===== src/rtl/drop_pkg.sv =====
// Shared types and constants for the falling-block generator.
package drop_pkg;

   typedef enum logic [1:0] {
      IDLE,
      RUN,
      OVER
   } drop_state_t;

   localparam int unsigned NUM_SLOTS        = 6;
   localparam int unsigned POS_W            = 10;
   localparam int unsigned LANE_W           = 2;
   localparam int unsigned DEFAULT_SCREEN_H = 480;

   // Out-of-range raw lane values fold back into the valid range.
   function automatic logic [LANE_W-1:0] map_lane(input logic [LANE_W-1:0] raw,
                                                 input int unsigned       lanes);
      if (32'(raw) >= lanes)
         return LANE_W'(32'(raw) - lanes);
      else
         return raw;
   endfunction

endpackage


===== src/rtl/drop_blocks_if.sv =====
// Game-side bus of drop_blocks: scene/tick/hit in, block field and score out.
interface drop_blocks_if;
   import drop_pkg::*;

   logic [1:0]                  scene;
   logic                        tick;
   logic                        hit;
   logic [NUM_SLOTS*POS_W-1:0]  pos_blocks;
   logic [NUM_SLOTS*LANE_W-1:0] blocks;
   logic [15:0]                 score;
   logic                        game_over;

   modport master (
      output scene, tick, hit,
      input  pos_blocks, blocks, score, game_over
   );

   modport slave (
      input  scene, tick, hit,
      output pos_blocks, blocks, score, game_over
   );

endinterface


===== src/rtl/drop_lfsr.sv =====
// 16-bit Fibonacci LFSR (taps 16/14/13/11), free-running; exposes the low lane bits.
module drop_lfsr #(
   parameter logic [15:0] SEED = 16'hACE1
) (
   input  logic       clk,
   input  logic       rst_n,
   output logic [1:0] value
);

   logic [15:0] state_q;

   always_ff @(posedge clk or negedge rst_n) begin
      if (!rst_n)
         state_q <= SEED;
      else
         state_q <= {state_q[14:0], state_q[15] ^ state_q[13] ^ state_q[12] ^ state_q[10]};
   end

   assign value = state_q[1:0];

endmodule


===== src/rtl/drop_blocks.sv =====
// Falling-block generator: six slots advanced per frame tick, retired at the
// bottom edge for score, respawned into pseudo-random lanes; frozen on hit.
module drop_blocks
   import drop_pkg::*;
#(
   parameter int unsigned SPEED     = 4,
   parameter int unsigned SPAWN_GAP = 20,
   parameter int unsigned SCREEN_H  = DEFAULT_SCREEN_H,
   parameter int unsigned LANES     = 3,
   parameter logic [15:0] SEED      = 16'hACE1
) (
   input logic          clk,
   input logic          rst_n,
   drop_blocks_if.slave bus
);

   localparam int unsigned      CNT_W    = (SPAWN_GAP > 1) ? $clog2(SPAWN_GAP) : 1;
   localparam logic [CNT_W-1:0] CNT_LAST = CNT_W'(SPAWN_GAP - 1);
   localparam logic [POS_W:0]   STEP     = (POS_W + 1)'(SPEED);
   localparam logic [POS_W:0]   EXIT_Y   = (POS_W + 1)'(SCREEN_H);
   localparam int unsigned      RET_W    = $clog2(NUM_SLOTS + 1);

   drop_state_t state_q, state_d;
   logic        clear_field;
   logic        clear_run;
   logic        step;

   logic [1:0]       lfsr_bits;
   logic [CNT_W-1:0] cnt_q;
   logic [15:0]      score_q;
   logic             game_over_q;

   logic              active_q [NUM_SLOTS];
   logic [POS_W-1:0]  pos_q    [NUM_SLOTS];
   logic [LANE_W-1:0] lane_q   [NUM_SLOTS];
   logic [POS_W:0]    next_pos [NUM_SLOTS];

   logic [NUM_SLOTS-1:0] retire;
   logic [NUM_SLOTS-1:0] spawn_sel;
   logic                 any_free;
   logic                 spawn_due;
   logic [RET_W-1:0]     retire_cnt;
   logic [16:0]          score_sum;
   logic [LANE_W-1:0]    spawn_lane;
   logic                 unused_scene;

   assign unused_scene = bus.scene[1];

   drop_lfsr #(.SEED(SEED)) u_lfsr (
      .clk   (clk),
      .rst_n (rst_n),
      .value (lfsr_bits)
   );

   always_ff @(posedge clk or negedge rst_n) begin
      if (!rst_n)
         state_q <= IDLE;
      else
         state_q <= state_d;
   end

   always_comb begin
      state_d     = state_q;
      clear_field = 1'b0;
      clear_run   = 1'b0;
      step        = 1'b0;
      unique case (state_q)
         IDLE: begin
            if (bus.scene[0]) begin
               state_d     = RUN;
               clear_field = 1'b1;
               clear_run   = 1'b1;
            end
         end
         RUN: begin
            if (!bus.scene[0]) begin
               state_d     = IDLE;
               clear_field = 1'b1;
            end else if (bus.hit) begin
               state_d = OVER;
            end else begin
               step = bus.tick;
            end
         end
         OVER: begin
            if (!bus.scene[0]) begin
               state_d     = IDLE;
               clear_field = 1'b1;
            end
         end
         default: state_d = IDLE;
      endcase
   end

   // Spawn target is chosen from the pre-move occupancy, so a slot retired
   // on this tick only becomes eligible on the following one.
   always_comb begin
      spawn_sel  = '0;
      any_free   = 1'b0;
      retire     = '0;
      retire_cnt = '0;
      for (int unsigned i = 0; i < NUM_SLOTS; i++) begin
         next_pos[i] = {1'b0, pos_q[i]} + STEP;
         retire[i]   = active_q[i] && (next_pos[i] >= EXIT_Y);
         retire_cnt  = retire_cnt + RET_W'(retire[i]);
         if (!active_q[i] && !any_free) begin
            spawn_sel[i] = spawn_due;
            any_free     = 1'b1;
         end
      end
   end

   assign spawn_due  = (cnt_q == CNT_LAST);
   assign spawn_lane = map_lane(lfsr_bits, LANES);
   assign score_sum  = {1'b0, score_q} + 17'(retire_cnt);

   always_ff @(posedge clk or negedge rst_n) begin
      if (!rst_n) begin
         cnt_q       <= '0;
         score_q     <= '0;
         game_over_q <= 1'b0;
      end else begin
         game_over_q <= (state_d == OVER);
         if (clear_run) begin
            cnt_q   <= '0;
            score_q <= '0;
         end else if (step) begin
            score_q <= score_sum[16] ? '1 : score_sum[15:0];
            if (!spawn_due)
               cnt_q <= cnt_q + 1'b1;
            else if (any_free)
               cnt_q <= '0;
         end
      end
   end

   for (genvar g = 0; g < NUM_SLOTS; g++) begin : g_slot
      always_ff @(posedge clk or negedge rst_n) begin
         if (!rst_n) begin
            active_q[g] <= 1'b0;
            pos_q[g]    <= '0;
            lane_q[g]   <= '0;
         end else if (clear_field) begin
            active_q[g] <= 1'b0;
            pos_q[g]    <= '0;
            lane_q[g]   <= '0;
         end else if (step) begin
            if (spawn_sel[g]) begin
               active_q[g] <= 1'b1;
               pos_q[g]    <= '0;
               lane_q[g]   <= spawn_lane;
            end else if (retire[g]) begin
               active_q[g] <= 1'b0;
               pos_q[g]    <= '0;
               lane_q[g]   <= '0;
            end else if (active_q[g]) begin
               pos_q[g] <= next_pos[g][POS_W-1:0];
            end
         end
      end

      assign bus.pos_blocks[POS_W*g +: POS_W]                 = pos_q[g];
      assign bus.blocks[LANE_W*(NUM_SLOTS-1-g) +: LANE_W] = lane_q[g];
   end

   assign bus.score     = score_q;
   assign bus.game_over = game_over_q;

endmodule


===== src/flat_wrapper.sv =====
// flat-port wrapper written by rule: the top's interface ports become plain ports
module drop_blocks_flat import drop_pkg::*;
#(
   parameter int unsigned SPEED     = 4,
   parameter int unsigned SPAWN_GAP = 20,
   parameter int unsigned SCREEN_H  = DEFAULT_SCREEN_H,
   parameter int unsigned LANES     = 3,
   parameter logic [15:0] SEED      = 16'hACE1
)
  (clk, rst_n, bus_scene, bus_tick, bus_hit, bus_pos_blocks, bus_blocks, bus_score, bus_game_over);
  drop_blocks_if bus_i ();
  input logic clk;
  input logic rst_n;
  input wire logic [$bits(bus_i.scene)-1:0] bus_scene;
  input wire logic [$bits(bus_i.tick)-1:0] bus_tick;
  input wire logic [$bits(bus_i.hit)-1:0] bus_hit;
  output wire logic [$bits(bus_i.pos_blocks)-1:0] bus_pos_blocks;
  output wire logic [$bits(bus_i.blocks)-1:0] bus_blocks;
  output wire logic [$bits(bus_i.score)-1:0] bus_score;
  output wire logic [$bits(bus_i.game_over)-1:0] bus_game_over;
  assign bus_i.scene = bus_scene;
  assign bus_i.tick = bus_tick;
  assign bus_i.hit = bus_hit;
  assign bus_pos_blocks = bus_i.pos_blocks;
  assign bus_blocks = bus_i.blocks;
  assign bus_score = bus_i.score;
  assign bus_game_over = bus_i.game_over;
  drop_blocks #(.SPEED(SPEED), .SPAWN_GAP(SPAWN_GAP), .SCREEN_H(SCREEN_H), .LANES(LANES), .SEED(SEED)) u_core (.clk(clk), .rst_n(rst_n), .bus(bus_i));
endmodule

===== config.mk =====
export PLATFORM = ihp-sg13g2
export DESIGN_NAME = drop_blocks_flat
export DESIGN_NICKNAME = d
export VERILOG_FILES = /design/src/rtl/drop_pkg.sv /design/src/rtl/drop_blocks_if.sv /design/src/rtl/drop_lfsr.sv /design/src/rtl/drop_blocks.sv /design/src/flat_wrapper.sv
export SDC_FILE = /design/constraint.sdc
export NUM_CORES = 1
export LEC_CHECK = 0
export ABC_AREA = 1
export BUFFER_PORTS_ARGS = -buffer_cell sg13g2_buf_2
export CORE_AREA = 20 20 176 179
export CTS_BUF_LIST = sg13g2_buf_16
export DETAILED_ROUTE_END_ITERATION = 10
export DIE_AREA = 0 0 196 199
export REMOVE_ABC_BUFFERS = 1
export SETUP_SLACK_MARGIN = 0.15
export SYNTH_ARGS = -nofsm -noshare
export SYNTH_HDL_FRONTEND = slang
export SYNTH_SLANG_ARGS = --single-unit

===== constraint.sdc =====
create_clock -name clk -period 7.5 [get_ports clk]
set_clock_uncertainty 0.2 [all_clocks]
set_input_delay 0 -clock clk [delete_from_list [all_inputs] [get_ports clk]]
set_output_delay 0 -clock clk [all_outputs]
set_load 0.1 [all_outputs]

== After elaboration in Yosys (flattened, before gate mapping) ==
Cells that the tools add are included.

* Bits in registers: 118
* Input port bits: 6
* Output and inout bits: 89
* Logic and storage cells: 211

* Add/subtract/negate cells: 14
* Order comparisons: 7
* Equal/unequal tests: 5
* Muxes and demuxes: 110
* Bitwise logic cells: 3
* Reductions and logical operators: 49

{| class="wikitable"
|+ Operators by type and width
! operator !! number
|-
| $mux W10 || 30
|-
| $add A10 B3 Y11 const B || 6
|-
| $ge A11 B9 Y1 const B || 6
|-
| $mux W2 || 29
|-
| $mux W16 || 3
|-
| $mux W1 || 42
|-
| $reduce_and A2 Y1 || 13
|-
| $reduce_bool A4 Y1 || 6
|-
| $mux W5 || 4
|-
| $reduce_bool A3 Y1 || 6
|-
| $add A16 B3 Y17 || 1
|-
| $add A3 B1 Y3 || 4
|-
| $logic_and A1 B1 Y1 || 11
|-
| $logic_not A1 Y1 || 9
|-
| $pmux W2 S3 || 1
|-
| $add A5 B1 Y5 const B || 1
|-
| $eq A5 B5 Y1 const B || 1
|-
| $eq A2 B2 Y1 const B || 2
|-
| $reduce_bool A2 Y1 || 2
|-
| $ne A3 B1 Y1 const B || 1
|-
| $xor A1 B1 Y1 || 3
|-
| $add A1 B1 Y2 || 1
|-
| $eq A2 B1 Y1 const B || 1
|-
| $ge A2 B2 Y1 const B || 1
|-
| 4 further kinds || 4
|}

== Depth between registers and ports, before layout ==
Gate-level depths: netlist of run 1.

* Depth after elaboration: 19
* Depth in mapped cells: 28
* Gate-level depth less buffers: 27

== Hierarchy ==
Synthesis of run 1 repeated with hierarchy kept, for this count alone.

* Cell total of the unflattened synthesis: 597
* Area, all modules: 9121.0 um^2

{| class="wikitable"
|+ Modules (own cells, without submodules)
! module !! instances !! cells an instance !! area each (um^2) !! seq. area each (um^2)
|-
| drop_blocks || 1 || 564 || 8199.3 || 4360.0
|-
| drop_lfsr || 1 || 33 || 921.7 || 783.8
|}

== Worst setup path after synthesis of run 1 ==
No wires, ideal clock.

* Path kind: reg2reg
* Start point: register u_core.pos_q, in the netlist u_core.bus.pos_blocks[16]
* End point: register u_core.score_q[0], in the netlist u_core.bus.score[0]
* Arrival time: 2.760 ns
* Required time: 7.168 ns
* Setup slack: 4.409 ns
* Cell stages (with the launch flop): 24
* Buffers on the path: 2
* Period minus slack after synthesis: 3.091 ns
* Path through: dfrbpq_1 inv_1 nor3_2 nand2_1 a21oi_2 nand2_2 nand3_1 nand3_1 nand2_1 inv_1 xnor2_1 xnor2_1 nor2_2 a21oi_2 nand2_2 nand4_1 nor3_2 nand4_1 buf_2 nor3_2 nand3_1 buf_4 a21o_1 o21ai_1

* Cells in the longest elaborated chain, start to end: 12

{| class="wikitable"
|+ Ends and longest elaborated chain
! what !! line !! RTL
|-
| start, declared || drop_blocks.sv:34 || <nowiki>logic [POS_W-1:0] pos_q [NUM_SLOTS];</nowiki>
|-
| start signal, assigned by index || drop_blocks.sv:157 || <nowiki>pos_q[g] <= next_pos[g][POS_W-1:0];</nowiki>
|-
| $add A10 B3 Y11 || drop_blocks.sv:103 || <nowiki>next_pos[i] = {1'b0, pos_q[i]} + STEP;</nowiki>
|-
| $ge A11 B9 Y1 || drop_blocks.sv:104 || <nowiki>retire[i] = active_q[i] && (next_pos[i] >= EXIT_Y);</nowiki>
|-
| $logic_and A1 B1 Y1 || drop_blocks.sv:104 ||
|-
| $add A1 B1 Y2 || drop_blocks.sv:105 || <nowiki>retire_cnt = retire_cnt + RET_W'(retire[i]);</nowiki>
|-
| $add A3 B1 Y3 (4 in a row) || drop_blocks.sv:105 ||
|-
| $add A16 B3 Y17 || drop_blocks.sv:115 || <nowiki>assign score_sum = {1'b0, score_q} + 17'(retire_cnt);</nowiki>
|-
| $mux W16 || drop_blocks.sv:128 || <nowiki>score_q <= score_sum[16] ? '1 : score_sum[15:0];</nowiki>
|-
| $mux W16 || drop_blocks.sv:127 || <nowiki>end else if (step) begin</nowiki>
|-
| $mux W16 || drop_blocks.sv:124 || <nowiki>if (clear_run) begin</nowiki>
|-
| end signal, assigned || drop_blocks.sv:128 ||
|-
| end, declared || drop_blocks.sv:30 || <nowiki>logic [15:0] score_q;</nowiki>
|}

Every way passes these cells. The select of a mux whose other input is x is not followed.
A chain may end at the register's enable or synchronous reset.

== Worst setup path in the final report of run 1 ==
* Start point: register u_core.pos_q, in the netlist u_core.bus.pos_blocks[52]
* End point: register u_core.score_q[6], in the netlist u_core.bus.score[6]

* Cells in the longest elaborated chain, start to end: 8

{| class="wikitable"
|+ Ends and longest elaborated chain
! what !! line
|-
| $add A10 B3 Y11 || drop_blocks.sv:103
|-
| $ge A11 B9 Y1 || drop_blocks.sv:104
|-
| $logic_and A1 B1 Y1 || drop_blocks.sv:104
|-
| $add A3 B1 Y3 || drop_blocks.sv:105
|-
| $add A16 B3 Y17 || drop_blocks.sv:115
|-
| $mux W16 || drop_blocks.sv:128
|-
| $mux W16 || drop_blocks.sv:127
|-
| $mux W16 || drop_blocks.sv:124
|}

Every way passes these cells. The select of a mux whose other input is x is not followed.

==> results by group, run 1 <==
Final layout
  – Multi-input gate area: 3260 sq um
  – Layout cell share with drive strength beyond 1: 0.163
  – Final net count: 719
  – Area Growth Syn to Fin: 19.9%
  – Final Util: 0.451
  – Number of diodes: 0
  – Seq. cell area: between 5000 and 6000 sq um
  – Fill cells: 1450

Placement
  – RePlAce Congestion: 0.527
  – Number of buffers added on ports: 81
  – Hpwl dp: 13700 microns

Detailed routing
  – Length of the first detailed-routing pass in iterations: 4
  – DRT Metal2 WL: 9600 microns
  – Drt via density: 5.74
  – Drt wl/cell: 24.3 microns
  – Metal4 WL: 289 microns
  – Antenna viol nets, final: 0
  – Via count: around 4100
  – Starting DRT DRC Count: 113
  – Routed wl Metal3: 7550 microns
  – Final wirelength: 17400 microns
  – Remaining DRCs: 0

Critical path
  – Crit path capture type: flip-flop
  – R2r endpoint: u_core.bus.score[6]$_DFFE_PN0P_
  – Maximum fanout along the worst path: 6
  – R2R Path Start: u_core.bus.pos_blocks[52]$_DFFE_PN0P_
  – Critical Path Source Type: flip-flop
  – Critical path class: flip-flop to flip-flop
  – R2R setup slack: 3960 ps
  – Crit path DAT: 3430 ps
  – R2R cell count: 22
  – Required @ worst endpoint: 7390 ps

Synth
  – Most frequent cell after synthesis: dfrbpq_1
  – Sequential area share after synthesis: 0.567
  – Dominant cells by area after synthesis: dfrbpq_1 57%, nor2_1 6.2%, nand2_1 5.9%, inv_1 5.6%, o21ai_1 5.2%
  – Synth top area share: 0.567
  – Post-synthesis cell count: 587
  – Ys Warns: 1
  – Main synth FF type: dfrbpq_1
  – Mean post-synth cell area: roughly 15 sq um
  – FF+latch count, synth: 105
  – Area leader, netlist: dfrbpq_1
  – Cell Area, Synth: ~9000 sq um
  – Distinct cells, synth: 28
  – Commonest cells in the synthesized netlist: 105 x dfrbpq_1, 94 x inv_1, 77 x nor2_1

Die
  – Row count: 41
  – # Taps: 0
  – Total die area: 39000 sq um
  – Core ar.: 24100 sq um
  – I/O pins: 95
  – Die height: 199 microns
  – Die width: 196 microns
  – Initial Util: 0.376

Power and ir drop
  – Switching Fraction: 0.314
  – Leak pwr: 884 nW
  – Sequential Power Share: 0.485
  – Switch Pwr: 0.595 mW
  – Clock power share: 0.260
  – Pint: 1.30 mW
  – Power share of the combinational group: 0.255
  – Peak supply drop: around 1700 uV
  – PwrDens: roughly 170 nW/um^2

GRT
  – Largest net degree at the start of global routing: 17
  – Congestion Overflow GR: 0
  – GRT Util Overall: 0.0613
  – Antenna violations before repair: 0
  – First-pass GRT wire length: 27700 microns
  – Vias in the first global route: 4242

Timing
  – Slew headroom: 0.829
  – Final setup viols: 0
  – Fin. Hold Viols: 2
  – Fmax: about 280 MHz
  – Slew Limit Fails: 0
  – Unrepaired setup endpoints after global routing: no
  – Min cycle time layout: 3540 ps
  – Min Hold Slack: -1.42 ps
  – Setup TNS Final: 0 ps
  – Period utilisation layout: 0.472
  – Worst-Margin Slew: 430 ps
  – Max-fanout violation count: 1

Clocking
  – CTS Buf Count: 17
  – Postcts setup bufs: 0
  – CTS clk-pin slew, worst paths: 30 ps
  – Clock insertion delay at the later pin of the skew report: 230 ps
  – CTS root buffer: buf_16
  – CTS Hold Bufs: 8
  – Resized Gates After CTS: 0
  – CTS tree: built
  – CTS Sinks: 105
  – Clk buf depth: 2
  – H-tree lvl count: 4

Job
  – Maxcap violations: 0

Min path
  – Worst hold stages: 0
  – Worst Hold Launch: u_core.u_lfsr.state_q[2]$_DFF_PN0_
  – Hold Path End: u_core.u_lfsr.state_q[3]$_DFF_PN0_
  – Hold WC Path Type: flip-flop to flip-flop

Status
  – Failing checks: negative hold slack, max-fanout violations
  – Status: complete, but fails checks
[kinds of logic (layout without fill, tap and decap cells)]
| group | after synthesis | in the layout | share of synthesized area |
|---|---|---|---|
| DFF | 105 | 105 | 0.567 |
| buffers and inverters | 113 | 233 | 0.0726 |
| AOI/OAI and AO/OA | 102 | 102 | 0.109 |
| and+or+nand+nor | 255 | 255 | 0.232 |
| other | 1 | 12 | 0.000800 |
| xor gates and xnor gates | 11 | 11 | 0.0176 |
[layer usage]
| metal | global-route usage | vias to the layer above | share of wire |
|---|---|---|---|
| Metal5 | 0 | - | 0 |
| Metal4 | 0 | 0 | 0.017 |
| Metal3 | 0.0942 | 61 | 0.43 |
| Metal2 | 0.159 | 1859 | 0.55 |
| Metal1 | - | 2204 | - |
[metrics by stage]
stage | worst slack [ps] | hold WS (ps) | power (mW) | cell area, sq um | instances
finish | 3960 | -1.42 | 1.89 | 10900 | 718
global route | 3560 | 14.7 | 1.96 | 10900 | 718
CTS | 3950 | 0.653 | 1.91 | 10900 | 717
detailed placement | 4000 | -14.0 | 1.41 | 9920 | 685
global placement | 4100 | -13.6 | 1.40 | 9920 | 685
floorplan | 4230 | -103 | 1.30 | 9020 | 582
[flip-flops by register name, summed over array words and instances (netlist names)]
name,count
u_core.bus.pos_blocks,48
u_core.bus.score,16
u_core.u_lfsr.state_q,16
u_core.bus.blocks,12
u_core.active_q,6
u_core.cnt_q,5
u_core.bus.game_over,1
u_core.state_q,1
[worst max-delay path, stage by stage (launching register included)]
cell and delay [ps]:
dfrbpq_1 210, nand2_2 90, nor3_2 150, nand3_1 150, inv_2 50, nor2_1 50, and2_1 90, o21ai_1 230
nand3_1 150, a21oi_2 110, nand2_2 70, nand3_1 70, a21oi_2 80, nand2_2 50, nand4_1 250, nor3_2 200
nand4_1 310, nor3_2 230, nand3_1 290, buf_1 190, o21ai_1 70, nand2_1 70, o21ai_1 40
[worst max-delay path by stage]
stage | start | end | cells past startpoint
finish | u_core.bus.pos_blocks[52]$_DFFE_PN0P_ | u_core.bus.score[6]$_DFFE_PN0P_ | 22
global route | u_core.bus.pos_blocks[42]$_DFFE_PN0P_ | u_core.bus.score[10]$_DFFE_PN0P_ | 21
global placement | u_core.bus.pos_blocks[42]$_DFFE_PN0P_ | u_core.bus.score[8]$_DFFE_PN0P_ | 20
detailed placement | u_core.bus.pos_blocks[42]$_DFFE_PN0P_ | u_core.bus.score[6]$_DFFE_PN0P_ | 21
floorplan | u_core.bus.pos_blocks[16]$_DFFE_PN0P_ | u_core.bus.score[0]$_DFFE_PN0P_ | 21
CTS | u_core.bus.pos_blocks[42]$_DFFE_PN0P_ | u_core.bus.score[6]$_DFFE_PN0P_ | 21
[power groups by stage]
stage | logic [mW] | registers [mW] | clock network (mW)
after floorplan | 0.126 | 1.17 | 0
after global placement | 0.479 | 0.923 | 0
after detailed placement | 0.486 | 0.926 | 0
after CTS | 0.488 | 0.920 | 0.502
after global routing | 0.514 | 0.928 | 0.520
final | 0.484 | 0.919 | 0.492
[cells in the final DEF, fill, tap and decap left out, drive strengths merged, types with 12 or more instances in the layout]
cell / n
a21oi: 38
buf: 120
dfrbpq: 105
inv: 104
nand2: 79
nand3: 22
nor2: 79
nor2b: 12
nor3: 37
o21ai: 52
tielo: 12
[area by class of cell]
type	instances	area share
timing repair buffer	112	0.0958
clock buffer	17	0.0709
inverter	97	0.0491
tie	12	0.00801
multi-input combinational	368	0.300
sequential	105	0.473
clock inverter	7	0.00350
Note: power is estimated with default switching activity, not from simulation.
==> run 2: changes to the inputs <==
- ABC_AREA: 1 -> 0
- CORE_AREA: 20 20 176 179 -> 20 20 184 187
- DIE_AREA: 0 0 196 199 -> 0 0 204 207
- clock period: 7.5 -> 3.3 ns (I/O delays scaled with it)
==> run 2 against run 1 <==
The flow finishes with violations (max-fanout violations). Sequential share of layout area decreased by 2.9 points. Utilization decreased by 1.6 points. Largest power group unchanged. Die area increased by 8.3%. Final cell count increased by 3.9%. Critical endpoint is now u_core.bus.score[14]$_DFFE_PN0P_.
==> results by group, run 2 <==
Timing
  – Unrepaired setup endpoints after global routing: no (unchanged)
  – Max-fanout violation count: 1 (unchanged)
  – Fmax: 363 MHz (was 283 MHz)
  – Slew Limit Fails: 0 (unchanged)
  – Fin. Hold Viols: 0 (was 2)
  – Final worst-path setup slack: 545 ps (was 3960 ps)
  – Setup TNS Final: 0 ps (unchanged)
  – Worst-Margin Slew: 433 ps (was 430 ps)
  – Min cycle time layout: 2760 ps (was 3540 ps)
  – Final setup viols: 0 (unchanged)
  – Period utilisation layout: 0.835 (was 0.472)
  – Slew headroom: 0.827 (was 0.829)
  – Min Hold Slack: 1.21 ps (was -1.42 ps)

GRT
  – First-pass GRT wire length: 29000 microns (was 27700 microns)
  – GRT Util Overall: 0.0591 (was 0.0613)
  – Vias in the first global route: 4534 (was 4242)
  – Antenna violations before repair: 0 (unchanged)
  – Largest net degree at the start of global routing: 17 (unchanged)
  – Congestion Overflow GR: 0 (unchanged)

Synth
  – Ys Warns: 1 (unchanged)
  – Mean post-synth cell area: 15.8 sq um (was 15.4 sq um)
  – Dominant cells by area after synthesis: dfrbpq_1 51%, o21ai_1 5.4%, nor2_1 4.7%, nand2_1 4.5%, a21oi_1 3.4% (was dfrbpq_1 57%, nor2_1 6.2%, nand2_1 5.9%, inv_1 5.6%, o21ai_1 5.2%)
  – Sequential area share after synthesis: 0.512 (was 0.567)
  – Synth top area share: 0.512 (was 0.567)
  – Post-synthesis cell count: 635 (was 587)
  – Most frequent cell after synthesis: dfrbpq_1 (unchanged)
  – Main synth FF type: dfrbpq_1 (unchanged)
  – Cell Area, Synth: 10100 sq um (was 9070 sq um)
  – Area leader, netlist: dfrbpq_1 (unchanged)
  – Commonest cells in the synthesized netlist: 105 x dfrbpq_1, 65 x nor2_1, 63 x nand2_1 (was 105 x dfrbpq_1, 94 x inv_1, 77 x nor2_1)
  – Distinct cells, synth: 35 (was 28)
  – FF+latch count, synth: 105 (unchanged)

Detailed routing
  – Final wirelength: 18500 microns (was 17400 microns)
  – Drt via density: 6.05 (was 5.74)
  – Starting DRT DRC Count: 186 (was 113)
  – Length of the first detailed-routing pass in iterations: 4 (unchanged)
  – Drt wl/cell: 24.9 microns (was 24.3 microns)
  – Via count: 4511 (was 4124)
  – Antenna viol nets, final: 0 (unchanged)
  – Remaining DRCs: 0 (unchanged)

Critical path
  – Required @ worst endpoint: 3170 ps (was 7390 ps)
  – R2r endpoint: u_core.bus.score[14]$_DFFE_PN0P_ (was u_core.bus.score[6]$_DFFE_PN0P_)
  – Critical Path Source Type: flip-flop (unchanged)
  – Crit path launch: u_core.bus.pos_blocks[32]$_DFFE_PN0P_ (was u_core.bus.pos_blocks[52]$_DFFE_PN0P_)
  – Crit path capture type: flip-flop (unchanged)
  – R2R cell count: 12 (was 22)
  – R2R setup slack: 540 ps (was 3960 ps)
  – R2R Path Start: u_core.bus.pos_blocks[32]$_DFFE_PN0P_ (was u_core.bus.pos_blocks[52]$_DFFE_PN0P_)
  – Maximum fanout along the worst path: 8 (was 6)
  – Crit path DAT: 2620 ps (was 3430 ps)
  – Critical path class: flip-flop to flip-flop (unchanged)
  – CP endpoint: u_core.bus.score[14]$_DFFE_PN0P_ (was u_core.bus.score[6]$_DFFE_PN0P_)

Final layout
  – Most frequent cells in the layout: 105 x dfrbpq_1, 81 x buf_2, 65 x nor2_1 (was 105 x dfrbpq_1, 101 x inv_1, 81 x buf_2)
  – Number of diodes: 0 (unchanged)
  – Final net count: 747 (was 719)
  – Area Growth Syn to Fin: 15.3% (was 19.9%)
  – Final Cell Area: 11600 sq um (was 10900 sq um)
  – Layout cell share with drive strength beyond 1: 0.137 (was 0.163)
  – Most common cell after layout, fill and taps aside: dfrbpq_1 (unchanged)
  – Max reg flops: 48 (unchanged)
  – Non-Filler Instances: 746 (was 718)
  – Final Util: 0.436 (was 0.451)
  – Fill cells: 1631 (was 1450)

Power and ir drop
  – Leak pwr: 998 nW (was 884 nW)
  – PwrDens: 299 nW/um^2 (was 174 nW/um^2)
  – Switching Fraction: 0.227 (was 0.314)
  – Pint: 2.67 mW (was 1.30 mW)
  – Peak supply drop: 4120 uV (was 1680 uV)
  – Power share of the combinational group: 0.133 (was 0.255)
  – Clock power share: 0.323 (was 0.260)
  – Switch Pwr: 0.784 mW (was 0.595 mW)
  – Power, Total: 3.46 mW (was 1.89 mW)
  – Sequential Power Share: 0.544 (was 0.485)

Die
  – Die width: 204 microns (was 196 microns)
  – I/O pins: 95 (unchanged)
  – Core ar.: 26600 sq um (was 24100 sq um)
  – Row count: 43 (was 41)
  – Die height: 207 microns (was 199 microns)
  – # Taps: 0 (unchanged)
  – Total die area: 42200 sq um (was 39000 sq um)
  – Initial Util: 0.378 (was 0.376)

Placement
  – Post-place setup slack: 593 ps (was 4000 ps)
  – Hpwl dp: 14300 microns (was 13700 microns)
  – Number of buffers added on ports: 81 (unchanged)
  – RePlAce Congestion: 0.514 (was 0.527)
  – Placed cell areas: 10600 sq um (was 9920 sq um)
  – Dpl cells: 714 (was 685)

Clocking
  – CTS Sinks: 105 (unchanged)
  – Postcts setup bufs: 0 (unchanged)
  – CTS root buffer: buf_16 (unchanged)
  – Clk buf depth: 2 (unchanged)
  – H-tree lvl count: 4 (unchanged)
  – CTS Buf Count: 17 (unchanged)
  – Resized Gates After CTS: 0 (unchanged)
  – CTS clk-pin slew, worst paths: 30 ps (about the same)
  – CTS tree: built (unchanged)
  – Clock insertion delay at the later pin of the skew report: 220 ps (was 230 ps)
  – CTS Hold Bufs: 8 (unchanged)

Min path
  – Hold WC Path Type: flip-flop to flip-flop (unchanged)

Status
  – Failing checks: max-fanout violations (was negative hold slack, max-fanout violations)
  – Status: complete, but fails checks (unchanged)

Job
  – Maxcap violations: 0 (unchanged)
==> run 2: cells by family after synthesis <==
group | Yosys count | synth area share
buffers and inverters | 92 | 0.0711
and+or+nand+nor | 279 | 0.245
other | 1 | 0.000722
xor gates and xnor gates | 37 | 0.0534
muxes | 2 | 0.00361
AOI/OAI and AO/OA | 119 | 0.115
DFF | 105 | 0.512
==> run 2: worst min-delay path by stage <==
stage / depth (start not counted) / from / end
2_1_floorplan: 1 / bus_hit / u_core.state_q[0]$_DFF_PN0_
3_3_place_gp: 2 / bus_hit / u_core.state_q[0]$_DFF_PN0_
5_1_grt: 1 / u_core.u_lfsr.state_q[11]$_DFF_PN1_ / u_core.u_lfsr.state_q[12]$_DFF_PN0_
4_1_cts: 0 / u_core.u_lfsr.state_q[1]$_DFF_PN0_ / u_core.u_lfsr.state_q[2]$_DFF_PN0_
6_report: 0 / u_core.u_lfsr.state_q[2]$_DFF_PN0_ / u_core.u_lfsr.state_q[3]$_DFF_PN0_
3_5_place_dp: 2 / bus_hit / u_core.state_q[0]$_DFF_PN0_
==> run 2: final cells by class <==
cell class,count,area (sq um),share of cell area
Inverter,44,240,0.0207
Clock buffer,17,771,0.0666
Timing Repair Buffer,124,1120,0.0966
Multi-Input combinational cell,437,4190,0.361
Clock inverter,7,38.1,0.00329
Tie cell,12,87.1,0.00752
Sequential cell,105,5140,0.444
==> run 2: worst max-delay path, stage by stage (launching register included) <==
cell and delay [ps]:
dfrbpq_1 210, and3_1 100, o21ai_1 210, nand4_1 360, nand3_1 110, nand4_1 210, o21ai_1 250, a221oi_1 130
or3_1 210, nor2_2 120, buf_1 190, nand4_1 150, a221oi_1 150
==> run 2: routing by layer <==
layer / share of wire / vias to the layer above / wire [microns] / GRT usage
Metal1: - / 2428 / - / -
Metal2: 0.53 / 2048 / 9800 / 0.142
Metal3: 0.46 / 35 / 8590 / 0.0991
Metal4: 0.0081 / 0 / 151 / 0
Metal5: 0 / - / 0 / 0
==> run 2: power by group through the flow <==
stage	combinational (mW)	clock, mW	sequential [mW]
after floorplan	0.159	0	2.08
after global placement	0.457	0	1.89
after detailed placement	0.460	0	1.89
after CTS	0.464	1.14	1.88
after global routing	0.493	1.18	1.89
final	0.461	1.12	1.88
==> run 3: changes to the inputs <==
- ABC_AREA: 0 -> 1
- CORE_AREA: 20 20 184 187 -> 20 20 176 179
- DIE_AREA: 0 0 204 207 -> 0 0 196 199
- clock period: 3.3 -> 2.55 ns (I/O delays scaled with it)
==> run 3 against run 2 <==
The run ends with max-fanout violations, negative setup slack unresolved. Die area decreased by 7.6%. Routed wire length increased by 5.0%. Sequential power increased by 43%.
==> results by group, run 3 (synthesized netlist as in run 1, its figures left out) <==
Status
  – Status: complete, but fails checks (unchanged)
  – Failing checks: max-fanout violations, negative setup slack (was max-fanout violations)

Timing
  – Final setup viols: 19 (was 0)
  – Max-fanout violation count: 1 (unchanged)
  – Unrepaired setup endpoints after global routing: yes (was no)
  – Worst-Margin Slew: 305 ps (was 433 ps)
  – Setup TNS Final: -2270 ps (was 0 ps)
  – Fmax: 365 MHz (was 363 MHz)
  – Slew Limit Fails: 0 (unchanged)
  – Slew headroom: 0.879 (was 0.827)
  – Period utilisation layout: 1.07 (was 0.835)
  – Final worst-path setup slack: -186 ps (was 545 ps)
  – Min cycle time layout: 2740 ps (was 2760 ps)
  – Fin. Hold Viols: 0 (unchanged)

Final layout
  – Most frequent cells in the layout: 158 x buf_1, 101 x dfrbpq_1, 99 x inv_1 (was 105 x dfrbpq_1, 81 x buf_2, 65 x nor2_1)
  – Most common cell after layout, fill and taps aside: buf_1 (was dfrbpq_1)
  – Non-Filler Instances: 859 (was 746)
  – Layout cell share with drive strength beyond 1: 0.170 (was 0.137)
  – Area Growth Syn to Fin: 32.2% (was 15.3%)
  – Max reg flops: 48 (unchanged)
  – Number of diodes: 0 (unchanged)
  – Fill cells: 1426 (was 1631)
  – Final net count: 860 (was 747)

Min path
  – Worst hold stages: 0 (unchanged)
  – Hold WC Path Type: flip-flop to flip-flop (unchanged)

Die
  – Die height: 199 microns (was 207 microns)
  – Initial Util: 0.376 (was 0.378)
  – Core ar.: 24100 sq um (was 26600 sq um)
  – Total die area: 39000 sq um (was 42200 sq um)
  – Row count: 41 (was 43)
  – I/O pins: 95 (unchanged)
  – Die width: 196 microns (was 204 microns)
  – # Taps: 0 (unchanged)

Critical path
  – Critical Path Source Type: flip-flop (unchanged)
  – Top cell by count, worst path: buf_1 (was nand4_1)
  – Critical path class: flip-flop to flip-flop (unchanged)
  – Maximum fanout along the worst path: 3 (was 8)
  – Required @ worst endpoint: 2440 ps (was 3170 ps)
  – R2R cell count: 31 (was 12)
  – Crit path capture type: flip-flop (unchanged)
  – CP max-delay cell: dfrbpq_1 (was nand4_1)
  – Crit path DAT: 2630 ps (was 2620 ps)
  – CP peak stage delay: 190 ps (was 360 ps)

Clocking
  – CTS Sinks: 105 (unchanged)
  – CTS tree: built (unchanged)
  – CTS root buffer: buf_16 (unchanged)
  – H-tree lvl count: 4 (unchanged)
  – CTS Buf Count: 17 (unchanged)
  – Clk buf depth: 2 (unchanged)
  – CTS clk-pin slew, worst paths: 30 ps (about the same)
  – Clock insertion delay at the later pin of the skew report: 220 ps (about the same)

Detailed routing
  – Drt wl/cell: 22.7 microns (was 24.9 microns)
  – Remaining DRCs: 0 (unchanged)
  – Routed wl Metal3: 8240 microns (was 8590 microns)
  – Via count: 4701 (was 4511)
  – Antenna viol nets, final: 0 (unchanged)
  – Metal4 WL: 601 microns (was 151 microns)
  – Length of the first detailed-routing pass in iterations: 4 (unchanged)
  – Drt via density: 5.47 (was 6.05)
  – DRT Metal2 WL: 10600 microns (was 9800 microns)
  – Starting DRT DRC Count: 145 (was 186)
  – Final wirelength: 19500 microns (was 18500 microns)

Placement
  – Number of buffers added on ports: 81 (unchanged)
  – Dpl cells: 773 (was 714)
  – RePlAce Congestion: 0.521 (was 0.514)
  – Hpwl dp: 14600 microns (was 14300 microns)

GRT
  – Vias in the first global route: 4706 (was 4534)
  – First-pass GRT wire length: 29700 microns (was 29000 microns)
  – Largest net degree at the start of global routing: 17 (unchanged)
  – Congestion Overflow GR: 0 (unchanged)
  – Antenna violations before repair: 0 (unchanged)
  – GRT Util Overall: 0.0651 (was 0.0591)

Power and ir drop
  – Peak supply drop: 7120 uV (was 4120 uV)
  – PwrDens: 476 nW/um^2 (was 299 nW/um^2)
  – Leak pwr: 821 nW (was 998 nW)

Job
  – Maxcap violations: 0 (unchanged)
[run 3: worst max-delay path: cells and delay by family (launching register included)]
family                 cells  cell delay, ps
AOI/OAI and AO/OA          1              70
buffers and inverters     25            1730
DFF                        1             190
and+or+nand+nor            5             440
[run 3: layout make-up]
type / instances / area [sq um] / area share
sequential: 105 / 5150 / 0.430
multi-input combinational: 368 / 3330 / 0.278
timing repair buffer: 253 / 2070 / 0.172
clock buffer: 17 / 771 / 0.0644
inverter: 97 / 541 / 0.0451
tie: 12 / 87.1 / 0.00727
clock inverter: 7 / 38.1 / 0.00318
[run 3: path summary, 6_finish.rpt]
path	start	end	slack, ps
hold reg to reg	u_core.u_lfsr.state_q[6]$_DFF_PN1_	u_core.u_lfsr.state_q[7]$_DFF_PN1_	10
max in group asynchronous	rst_n	u_core.bus.pos_blocks[46]$_DFFE_PN0P_	1200
setup / recovery	u_core.bus.pos_blocks[4]$_DFFE_PN0P_	u_core.bus.pos_blocks[7]$_DFFE_PN0P_	-190
setup reg to reg	u_core.bus.pos_blocks[4]$_DFFE_PN0P_	u_core.bus.pos_blocks[7]$_DFFE_PN0P_	-190
min in group asynchronous	rst_n	u_core.bus.pos_blocks[55]$_DFFE_PN0P_	190
hold / removal	u_core.u_lfsr.state_q[6]$_DFF_PN1_	u_core.u_lfsr.state_q[7]$_DFF_PN1_	10
[run 3: timing repair]
action,CTS,global route
endpoints found under the setup margin,16,16
pin swaps,3,8
gates resized for setup,10,15
hold buffers,8,0
endpoints found under the hold margin,15,0
setup buffers,9,45
[run 3: routing by layer]
layer,GRT usage,share of wire,vias to the layer above
Metal1,-,-,2484
Metal2,0.164,0.55,2111
Metal3,0.103,0.42,106
Metal4,0.000576,0.031,0
Metal5,0,0,-
[run 3: per-stage QoR]
stage / worst slack [ps] / util / power (mW) / instance area, sq um / hold slack (ps)
2_1_floorplan: -719 / - / 3.82 / 9020 / -103
3_3_place_gp: 13.5 / 0.438 / 4.21 / 10600 / -15.2
3_5_place_dp: -90.0 / 0.438 / 4.24 / 10600 / -14.0
4_1_cts: -61.9 / 0.482 / 5.72 / 11600 / 6.72
5_1_grt: -459 / 0.497 / 5.91 / 12000 / 13.4
6_report: -186 / 0.497 / 5.71 / 12000 / 10.0
[run 3: power breakdown]
group / total, mW / switching [mW] / internal [mW]
clock network: 1.45 / 0.480 / 0.970
logic: 1.57 / 1.22 / 0.358
registers: 2.68 / 0.113 / 2.57
